<file path="src/rtl/vdc_angle_sequencer.sv">
// Van der Corput angle sequencer feeding the 16-bit CORDIC stage.
// Folds angles into the convergent half-plane and queues un-folded points.
module vdc_angle_sequencer #(
  parameter int DEPTH = 2
) (
  input  logic        clk,
  input  logic        rst,
  input  logic        enable,
  input  logic        seed_load,
  input  logic [15:0] seed,
  output logic        cordic_start,
  output logic [15:0] cordic_angle,
  input  logic        cordic_ready,
  input  logic        cordic_done,
  input  logic [31:0] cordic_cos,
  input  logic [31:0] cordic_sin,
  output logic        pt_valid,
  input  logic        pt_ready,
  output logic [31:0] pt_cos,
  output logic [31:0] pt_sin,
  output logic [15:0] pt_index,
  output logic        busy
);

  localparam int CW = $clog2(DEPTH + 1);
  localparam int AW = $clog2(DEPTH);
  localparam logic [CW-1:0] DEPTH_C = CW'(DEPTH);

  typedef enum logic {S_IDLE, S_WAIT} state_t;

  typedef struct packed {
    logic [31:0] c;
    logic [31:0] s;
    logic [15:0] idx;
  } pt_t;

  state_t      state;
  logic [15:0] k;
  logic        flip_q;
  logic [CW-1:0] cnt;
  logic [CW-1:0] cnt_nxt;
  logic [AW-1:0] widx;
  pt_t         mem [DEPTH];

  logic [15:0] k_nxt;
  logic [15:0] a_nxt;
  logic        flip_nxt;
  logic [15:0] ang_nxt;
  logic        can_issue;
  logic        flush;
  logic        push;
  logic        pop;
  pt_t         res;

  function automatic logic [15:0] bitrev16(input logic [15:0] v);
    logic [15:0] r;
    for (int i = 0; i < 16; i++) r[i] = v[15-i];
    return r;
  endfunction

  // Quadrants 1 and 2 are rotated by pi so the CORDIC sees |angle| <= pi/2.
  always_comb begin
    k_nxt    = k + 16'd1;
    a_nxt    = bitrev16(k_nxt);
    flip_nxt = a_nxt[15] ^ a_nxt[14];
    ang_nxt  = flip_nxt ? a_nxt + 16'h8000 : a_nxt;
  end

  assign can_issue = (state == S_IDLE) && !seed_load && enable &&
                     cordic_ready && (cnt < DEPTH_C);
  assign flush = (state == S_IDLE) && seed_load;
  assign push  = (state == S_WAIT) && cordic_done;
  assign pop   = pt_valid && pt_ready;

  always_comb begin
    res.c   = flip_q ? (~cordic_cos + 32'd1) : cordic_cos;
    res.s   = flip_q ? (~cordic_sin + 32'd1) : cordic_sin;
    res.idx = k;
  end

  always_ff @(posedge clk or posedge rst) begin
    if (rst) begin
      state        <= S_IDLE;
      k            <= 16'd0;
      flip_q       <= 1'b0;
      cordic_start <= 1'b0;
      cordic_angle <= 16'd0;
      busy         <= 1'b0;
    end else begin
      cordic_start <= 1'b0;
      case (state)
        S_IDLE: begin
          if (seed_load) begin
            k <= seed;
          end else if (can_issue) begin
            k            <= k_nxt;
            flip_q       <= flip_nxt;
            cordic_angle <= ang_nxt;
            cordic_start <= 1'b1;
            busy         <= 1'b1;
            state        <= S_WAIT;
          end
        end
        S_WAIT: begin
          if (cordic_done) begin
            busy  <= 1'b0;
            state <= S_IDLE;
          end
        end
        default: state <= S_IDLE;
      endcase
    end
  end

  always_comb begin
    cnt_nxt = cnt;
    if (push && !pop) cnt_nxt = cnt + 1'b1;
    else if (pop && !push) cnt_nxt = cnt - 1'b1;
    widx = pop ? AW'(cnt - 1'b1) : AW'(cnt);
  end

  // Shift-register FIFO: the head always sits in mem[0], so pt_* are flops.
  always_ff @(posedge clk or posedge rst) begin
    if (rst) begin
      cnt      <= '0;
      pt_valid <= 1'b0;
      for (int i = 0; i < DEPTH; i++) mem[i] <= '0;
    end else if (flush) begin
      cnt      <= '0;
      pt_valid <= 1'b0;
    end else begin
      cnt      <= cnt_nxt;
      pt_valid <= (cnt_nxt != '0);
      if (pop) begin
        for (int i = 0; i < DEPTH - 1; i++) mem[i] <= mem[i+1];
      end
      if (push) mem[widx] <= res;
    end
  end

  assign pt_cos   = mem[0].c;
  assign pt_sin   = mem[0].s;
  assign pt_index = mem[0].idx;

endmodule

</file>
<file path="config.mk">
export PLATFORM = asap7
export DESIGN_NAME = vdc_angle_sequencer
export DESIGN_NICKNAME = d
export VERILOG_FILES = /design/src/rtl/vdc_angle_sequencer.sv
export SDC_FILE = /design/constraint.sdc
export NUM_CORES = 1
export LEC_CHECK = 0
export BUFFER_PORTS_ARGS = -buffer_cell BUFx2_ASAP7_75t_R
export CORE_MARGIN = 2.5
export CORE_UTILIZATION = 55
export CORNER = WC
export CTS_CLUSTER_DIAMETER = 25
export DETAILED_ROUTE_END_ITERATION = 8
export GPL_ROUTABILITY_DRIVEN = 0
export PLACE_DENSITY = 0.78
export REMOVE_ABC_BUFFERS = 1
export SLEW_MARGIN = 10
export SYNTH_ARGS = -nofsm -noshare
export SYNTH_HDL_FRONTEND = slang
export SYNTH_SLANG_ARGS = --single-unit
</file>
<file path="constraint.sdc">
# times in ps, capacitances in fF
create_clock -name clk -period 1335 [get_ports clk]
set_input_delay 200.25 -clock clk [delete_from_list [all_inputs] [get_ports clk]]
set_output_delay 200.25 -clock clk [all_outputs]
set_load 0.5 [all_outputs]
</file>
==> metrics.yaml, run 1 <==
multi_input_comb_area_um2: 81.20
instances_no_fill: 1636
yosys.area_share.adder_pct: 0
drt-pass1-iter-count: 4
fill_cells: 1663
synth_compound_area_share_pct: 23.46
track_usage_pct: 9.398
dp.cells: 1602
grt_max_degree: 78
clk_pin_slew_ps: 29
grt_pass1_vias: 11270
finalCritPeriodShare_pct: 55.10
fin_area_um2: 197.0
vias: 12590
synth_largest_area_cell: "DFFASRHQNx1"
min_path_cells: 1
cts_sinks: 198
cts_made_buffers: 17
internal_power_w: 0.0004540
clk_latency_ps: 130
fin_crit_ps: 735.6
hpwlAfterDp_mm: 2.885
postRouteAntennaNets: 0
drt_iter0_drc: 306
power_density_nw_per_um2: 3564
leakagePower_nw: 1823
yosys.area_share.simple_pct: 17.30
post_cts.repair.setup_buffers: 0
synth_xor_area_share_pct: 6.025
fmax_mhz: 1359
synth.distinct_cells: 33
fp-row-count: 65
syn_inst: 1236
required_ps: 1424
worst_ep_arrival_time_ps: 825
area_delta_synth_final_pct: 13.55
combPwrFrac_pct: 42.8
cts_buffer_depth: 2
die_area_um2: 518.1
drv_cap: 0
final_util_pct: 63.38
cts_tree: "built"
yosysTopAreaCellShare_pct: 43.26
avgRoutedWirePerCell_um: 2.510
ff_latch_area_um2: 75.06
nets: 1580
synthFlopType: "DFFASRHQNx1"
finalSetupViolations: 0
fin_tns_setup_ps: 0
synthArstFlopShare_pct: 100.0
netlist_area_um2: 173.5
cp-end-kind: "flop"
die_w_um: 22.76
htreeDepth: 4
cts_resized: 0
yosysWarnings: 1
vias_per_cell: 7.693
ios: 186
reg2reg_setup_slack_ps: 649
cts_hold_buf: 0
path_class: "input port to flop"
synth_comb_area_leader: "compound AO/OA/AOI/OAI gates"
power_w: 0.0007021
clk_root_buffer_cell: "BUFx4"
rsz0062_at_grt: "no"
grt-ovfl-total: 0
synth_area_leaders: "DFFASRHQNx1, AOI21x1, BUFx2, OA21x2, AND2x2"
ys_ff_latch: 198
p_sw_w: 0.0002463
syn_avg_cell_area_um2: 0.1404
swShare_pct: 35.08
worstSetupStartpointType: "input port"
antenna_cells: 0
worst-r2r-cell-count: 7
die_y_um: 22.76
crit_path_max_fanout: 28
finalHoldViolCount: 0
yosysSeqAreaShare_pct: 43.26
route.detailed.drc: 0
slew_violations: 0
dpl_cell_area_um2: 189.0
grt_pass1_wl_mm: 6.238
peakVddDrop_v: 0.001194
max_slew.worst_pin.slew_ps: 279.6
core_area_um2: 310.8
wirelength_mm: 4.106
relSlewSlack_pct: 12.63
status: "finished clean"
pwr-share-clk_pct: 16.3
port_buffers: 185
drive_gt1_share_pct: 35.39
initial_core_util_pct: 55.82
fin_skew_ps: 10.11
hp-class: "flop to flop"
seq_power_share_pct: 40.9
-- power groups by stage --
stage	Sequential (W)	Combinational (W)	Clock (W)
after floorplan	0.000284	0.000235	0
after global placement	0.000289	0.000299	0
after detailed placement	0.000290	0.000302	0
after CTS	0.000287	0.000304	0.000115
after global routing	0.000291	0.000320	0.000120
final	0.000287	0.000301	0.000114
-- cell families after synthesis --
family / count (synthesis)
AO/OA/AOI/OAI: 357
AND/OR/NAND/NOR: 329
buffers and inverters: 286
flip-flops: 198
XOR/XNOR: 65
other: 1
-- critical path, stage by stage --
cell and delay (ps):
BUFx2 89, INVx1 142, AND4x1 56, NAND2x1 88, INVx1 42, AO21x1 96, OA21x2 55, NOR2x1 16
AO21x1 27
-- path summary, 6_finish.rpt --
check	from	end
max reg2reg	flip_q$_DFFE_PP0P_	pt_sin[24]$_DFFE_PP0N_
min in group asynchronous	rst	cordic_angle[1]$_DFFE_PP0P_
max in group asynchronous	rst	mem[31]$_DFFE_PP0P_
min reg2reg	mem[46]$_DFFE_PP0P_	mem[46]$_DFFE_PP0P_
max	seed_load	k[12]$_DFFE_PP0P_
min	mem[46]$_DFFE_PP0P_	mem[46]$_DFFE_PP0P_
-- cells in the mapped netlist (8+ instances only) --
| library cell | n |
|---|---|
| DFFASRHQNx1 | 198 |
| OA211x2 | 46 |
| NAND2x1 | 37 |
| XOR2x2 | 15 |
| AND2x2 | 88 |
| OR3x1 | 78 |
| INVx1 | 126 |
| BUFx2 | 157 |
| OR2x2 | 14 |
| OR4x1 | 44 |
| AO21x1 | 54 |
| AOI21x1 | 105 |
| OR5x1 | 16 |
| AOI221x1 | 14 |
| AND3x1 | 24 |
| OAI21x1 | 27 |
| OA21x2 | 84 |
| XNOR2x2 | 48 |
| NOR2x1 | 24 |
| AO22x1 | 8 |
-- flip-flops by register name, indices dropped and copies added, names as in the netlist --
signal and flops:
busy 1, pt_index 16, cordic_angle 15, mem 80, flip_q 1, pt_sin 32, pt_valid 1, state 1
pt_cos 32, cnt 2, cordic_start 1, k 16
-- layout make-up --
type                       count  area share, %
clock inverter                15          2.102
multi-input combinational    751          41.22
sequential                   198          38.10
tap                          130          1.924
inverter                     126          2.827
tie                          198          4.396
clock buffer                  17          1.710
timing repair buffer         201          7.726
-- routing by layer --
layer | vias to the layer above | GRT usage [%] | part of all wire, % | wire length [um]
M1 | 4456 | - | - | -
M2 | 7100 | 20.81 | 35 | 1434
M3 | 885 | 18.30 | 47 | 1938
M4 | 140 | 4.174 | 13 | 545
M5 | 2 | 2.739 | 4.6 | 187
M6 | 2 | 0 | 0 | 0
M7 | - | 0 | 0 | 0
-- layout by cell type (no fill, tap or decap), drive strengths merged --
cell type	n
AOI22	3
AOI211	1
AND3	24
XNOR2	49
AOI21	105
NOR2	24
OA31	2
OR2	14
CKINVDC	10
XOR2	16
NAND2	37
AO22	8
AND2	88
DFFASRHQN	198
OR5	16
OAI21	27
AOI221	14
AND4	2
AO21	54
BUF	218
TIEHI	198
OAI22	5
NOR3	1
AO32	7
OR4	44
AO221	1
OA211	46
OA21	84
OR3	78
INV	131
AND5	1
-- through the flow --
| stage | hold slack (ps) | setup WS (ps) |
|---|---|---|
| floorplan | 77.71 | 179.0 |
| global placement | 80.33 | 494.5 |
| detailed placement | 81.73 | 489.4 |
| CTS | 81.35 | 616.7 |
| global route | 84.14 | 588.1 |
| finish | 81.25 | 599.4 |
No activity file was read; power rests on OpenSTA's default activity.
==> run 2, diff against run 1 <==
- ABC_AREA: unset -> 1
- clock period: 1335 -> 690 ps (I/O delays scaled with it)
==> metrics.yaml, run 2 <==
power_density_nw_per_um2: 6456
worst_hold_slack_ps: 13.28
swShare_pct: 39.52
post_cts.repair.setup_buffers: 0
fin_crit_ps: 596.2
yosysWarnings: 1
max_slew.worst_pin.slew_ps: 287.4
cts_made_buffers: 17
yosys.cell_count.top_type: "INVx1"
cts_sinks: 198
relSlewSlack_pct: 10.18
netlist_area_um2: 196.2
synth_largest_area_cell: "DFFASRHQNx1"
cts_resized: 0
core_area_um2: 351.1
fp-row-count: 69
p_sw_w: 0.0005558
cts_tree: "built"
die_area_um2: 570.6
required_ps: 778
area_delta_synth_final_pct: 11.00
grt_max_degree: 88
grt_pass1_wl_mm: 6.760
seq_power_share_pct: 36.9
ys_top_cells_by_count: "INVx1, NOR2x1, DFFASRHQNx1, AO21x1, NAND2x1"
clk_latency_ps: 131
synth_area_leaders: "DFFASRHQNx1, NOR2x1, AO21x1, NAND2x1, OAI21x1"
reg2reg_setup_slack_ps: 94
cp_common_cell: "NOR2x1"
cp-end-kind: "flop"
top_register: "mem"
crit_family: "simple AND/OR/NAND/NOR gates"
antenna_cells: 0
dr_wl_m3_mm: 2.042
initial_core_util_pct: 55.89
cts_hold_buf: 1
yosysTopAreaCellShare_pct: 38.25
port_buffers: 185
hpwlAfterDp_mm: 3.168
fin_tns_setup_ps: 0
fin_skew_ps: 9.876
cts_buffer_depth: 2
die_y_um: 23.89
drt_iter0_drc: 252
largest_register_ffs: 80
combPwrFrac_pct: 48.7
synth.distinct_cells: 39
pwr-share-clk_pct: 14.4
drive_gt1_share_pct: 21.48
nets: 1922
synthFlopType: "DFFASRHQNx1"
htreeDepth: 4
postRouteAntennaNets: 0
vias: 13830
yosysSeqAreaShare_pct: 38.25
grt-ovfl-total: 0
track_usage_pct: 9.161
vias_per_cell: 6.963
leakagePower_nw: 2032
status: "finished clean"
avgRoutedWirePerCell_um: 2.190
crit_slowest_cell: "DFFASRHQNx1"
finalCritPeriodShare_pct: 86.40
worstSetupStartpointType: "flop"
layout_commonest_cell: "INVx1"
wl_m4_um: 543
internal_power_w: 0.0008484
drt-pass1-iter-count: 4
die_w_um: 23.89
hp-class: "input port to flop"
syn_avg_cell_area_um2: 0.1254
path_buf_inv: 1
clk_pin_slew_ps: 29
syn_inst: 1565
route.detailed.drc: 0
path_class: "flop to flop"
slew_violations: 0
finalHoldViolCount: 0
worst_ep_arrival_time_ps: 684
peakVddDrop_v: 0.002123
ios: 186
routedLengthm2_mm: 1.582
crit_path_max_fanout: 87
cp_slowest_stage_delay_ps: 121
final_cell_mix: "INVx1, NOR2x1, BUFx2"
crit_chain: "NOR2x1 -> NAND2x1 -> NAND2x2 -> NOR2x2 -> INVx5 -> AND3x1 -> NOR2x1 -> AOI22x1"
wirelength_mm: 4.349
drv_cap: 0
clk_root_buffer_cell: "BUFx4"
ys_ff_latch: 198
finalSetupViolations: 0
rsz0062_at_grt: "no"
fmax_mhz: 1677
synthArstFlopShare_pct: 100.0
grt_pass1_vias: 12530
[run 2: final cells by class]
cell class	instances	area, um2
clock buffers	17	3.368
clock inverters	15	2.493
fillers	1935	133.3
inverters	241	10.83
multi-input cells	968	97.55
flip-flops and latches	198	75.06
well taps	138	4.024
tie cells	198	8.661
repair buffers	211	15.82
[run 2: layer usage]
metal,up-vias,track usage (%)
M4,142,3.171
M3,879,17.65
M1,5211,-
M6,0,0
M2,7594,21.44
M5,2,2.562
M7,-,0
[run 2: per-stage QoR]
stage / cell area (um2) / utilization (%) / setup slack, ps / power [W] / std cells
after detailed placement: 211.4 / 60.22 / 86.31 / 0.001211 / 1947
after global routing: 217.8 / 62.04 / 73.95 / 0.001467 / 1986
final: 217.8 / 62.04 / 93.84 / 0.001406 / 1986
after CTS: 217.4 / 61.91 / 112.7 / 0.001414 / 1980
after global placement: 211.4 / 60.22 / 92.17 / 0.001200 / 1947
after floorplan: 192.0 / - / -529.4 / 0.001054 / 1605
[run 2: cells by family (layout without fill, tap and decap cells)]
logic type	count (synthesis)	after routing	synth area share [%]
other	1	198	0.02229
xor gates and xnor gates	43	43	3.515
AOI/OAI and AO/OA	418	418	22.64
DFF	198	198	38.25
buffers and inverters	398	484	12.01
and+or+nand+nor	507	507	23.56
[run 2: tightest hold or removal path: cells and delay by family]
kind | cells | cell delay, ps
AO/OA/AOI/OAI | 2 | 36
buffers and inverters | 1 | 24
[run 2: final timing paths]
path	from	to	cells past startpoint
worst min-delay path	seed[6]	k[6]$_DFFE_PP0P_	3
min in group asynchronous	rst	k[2]$_DFFE_PP0P_	2
worst max register to register	pt_valid$_DFF_PP0_	pt_sin[13]$_DFFE_PP0N_	8
worst min register to register	mem[70]$_DFFE_PP0P_	mem[70]$_DFFE_PP0P_	1
max in group asynchronous	rst	k[6]$_DFFE_PP0P_	3
worst max-delay path	pt_valid$_DFF_PP0_	pt_sin[13]$_DFFE_PP0N_	8
[run 2: power by group through the flow]
stage                     sequential, W  clock, W  combinational (W)
after floorplan                0.000526         0           0.000528
after global placement         0.000523         0           0.000678
after detailed placement       0.000525         0           0.000686
after CTS                      0.000520  0.000205           0.000689
after global routing           0.000527  0.000213           0.000727
final                          0.000519  0.000202           0.000684
==> run 3, diff against run 2 <==
- CORE_UTILIZATION: 55 -> 60
- PLACE_DENSITY: 0.78 -> 0.83
- clock period: 690 -> 600 ps (I/O delays scaled with it)
==> metrics.yaml, run 3 (synthesized netlist as in run 2, its figures left out) <==
die_w_um: 23.08
wirelength_mm: 4.415
vias: 14030
finalSetupViolations: 0
die_y_um: 23.08
fp-row-count: 66
fin_crit_ps: 541.6
final_cell_mix: "INVx1, NOR2x1, BUFx2"
path_buf_inv: 1
crit_chain: "NOR2x1 -> NAND2x1 -> NAND2x2 -> NOR2x2 -> BUFx5 -> AO21x1 -> OA21x2 -> AO21x1"
cp_slowest_stage_delay_ps: 113
status: "finished clean"
worstSetupStartpointType: "flop"
slew_violations: 0
avgRoutedWirePerCell_um: 2.220
rsz0062_at_grt: "no"
worst_hold_slack_ps: 6.599
cts_hold_buf: 8
clk_latency_ps: 129
cts_made_buffers: 17
clk_pin_slew_ps: 30
post_cts.repair.setup_buffers: 0
wl_m4_um: 602
max_slew.worst_pin.slew_ps: 270.9
dp.cells: 1950
finalCritPeriodShare_pct: 90.26
cts_resized: 0
layout_commonest_cell: "INVx1"
power_w: 0.001629
leakagePower_nw: 2059
postRouteAntennaNets: 0
grt-ovfl-total: 0
largest_register_ffs: 80
crit_path_max_fanout: 68
path_class: "flop to flop"
area_delta_synth_final_pct: 11.41
crit_family: "simple AND/OR/NAND/NOR gates"
drive_gt1_share_pct: 21.86
route.detailed.drc: 0
drv_cap: 0
cp_common_cell: "AO21x1"
fmax_mhz: 1847
port_buffers: 185
grt_max_degree: 89
instances_no_fill: 1989
dr_wl_m3_mm: 2.092
top_register: "mem"
htreeDepth: 4
fin_tns_setup_ps: 0
grt_pass1_vias: 12590
track_usage_pct: 9.885
core_area_um2: 321.4
vias_per_cell: 7.052
grt_pass1_wl_mm: 6.828
finalHoldViolCount: 0
drt-pass1-iter-count: 4
cts_sinks: 198
relSlewSlack_pct: 15.35
drt_iter0_drc: 341
cp-end-kind: "flop"
highest_layer: "M5"
clk_root_buffer_cell: "BUFx4"
hpwlAfterDp_mm: 3.266
fin_skew_ps: 9.564
antenna_cells: 0
initial_core_util_pct: 61.05
worst_ep_arrival_time_ps: 637
hp-class: "input port to asynchronous set/reset pin"
post-place-ws_ps: 72.62
required_ps: 696
crit_slowest_cell: "DFFASRHQNx1"
cts_tree: "built"
peakVddDrop_v: 0.002479
power_density_nw_per_um2: 7451
nets: 1932
cts_buffer_depth: 2
die_area_um2: 532.8
setup_slack_ps: 58.44
routedLengthm2_mm: 1.561
ios: 186
==> run 3: cell count changes in the layout (fill, tap and decap cells not counted), moves of 2 or more <==
cell	change
BUFx2	+6
CKINVDCx5p33	+2
BUFx8	+2
INVx3	-2
BUFx10	+2
INVx8	-2
INVx5	-3
INVx4	+2
BUFx6f	+4
CKINVDCx6p67	-2
==> run 3: layout make-up <==
type | instances | area [um2]
clock inverter | 10 | 1.662
multi-input combinational | 968 | 97.55
tap | 132 | 3.849
tie | 198 | 8.661
clock buffer | 21 | 4.126
timing repair buffer | 221 | 16.87
fill | 1700 | 102.8
sequential | 198 | 75.06
inverter | 241 | 10.83
==> run 3: final timing paths <==
check,from,endpoint,slack [ps],cells past startpoint
min in group clk,cordic_sin[31],mem[47]$_DFFE_PP0P_,11,4
worst min register to register,mem[40]$_DFFE_PP0P_,mem[40]$_DFFE_PP0P_,82,1
worst max register to register,pt_valid$_DFF_PP0_,pt_sin[2]$_DFFE_PP0N_,58,8
worst min-delay path,rst,cordic_angle[12]$_DFFE_PP0P_,7,2
worst max-delay path,pt_valid$_DFF_PP0_,pt_sin[2]$_DFFE_PP0N_,58,8
max in group asynchronous,rst,pt_cos[14]$_DFFE_PP0N_,397,3
==> run 3: layer usage <==
layer	vias to the layer above	global-route usage, %
M4	130	3.415
M6	0	0
M2	7647	23.12
M3	1019	19.24
M7	-	0
M5	0	2.530
M1	5230	-
==> run 3: metrics by stage <==
step | area, um2 | utilization (%)
finish | 218.6 | 68.02
global route | 218.6 | 68.02
CTS | 218.6 | 68.02
detailed placement | 212.2 | 66.04
global placement | 212.2 | 66.04
floorplan | 192.0 | -
==> run 3: report_power, final <==
group / switching, W / total, W / internal (W) / leakage, nW
registers: 0.0000903 / 0.000598 / 0.000507 / 453
clock network: 0.000117 / 0.000237 / 0.000120 / 102
logic: 0.000427 / 0.000793 / 0.000364 / 1500
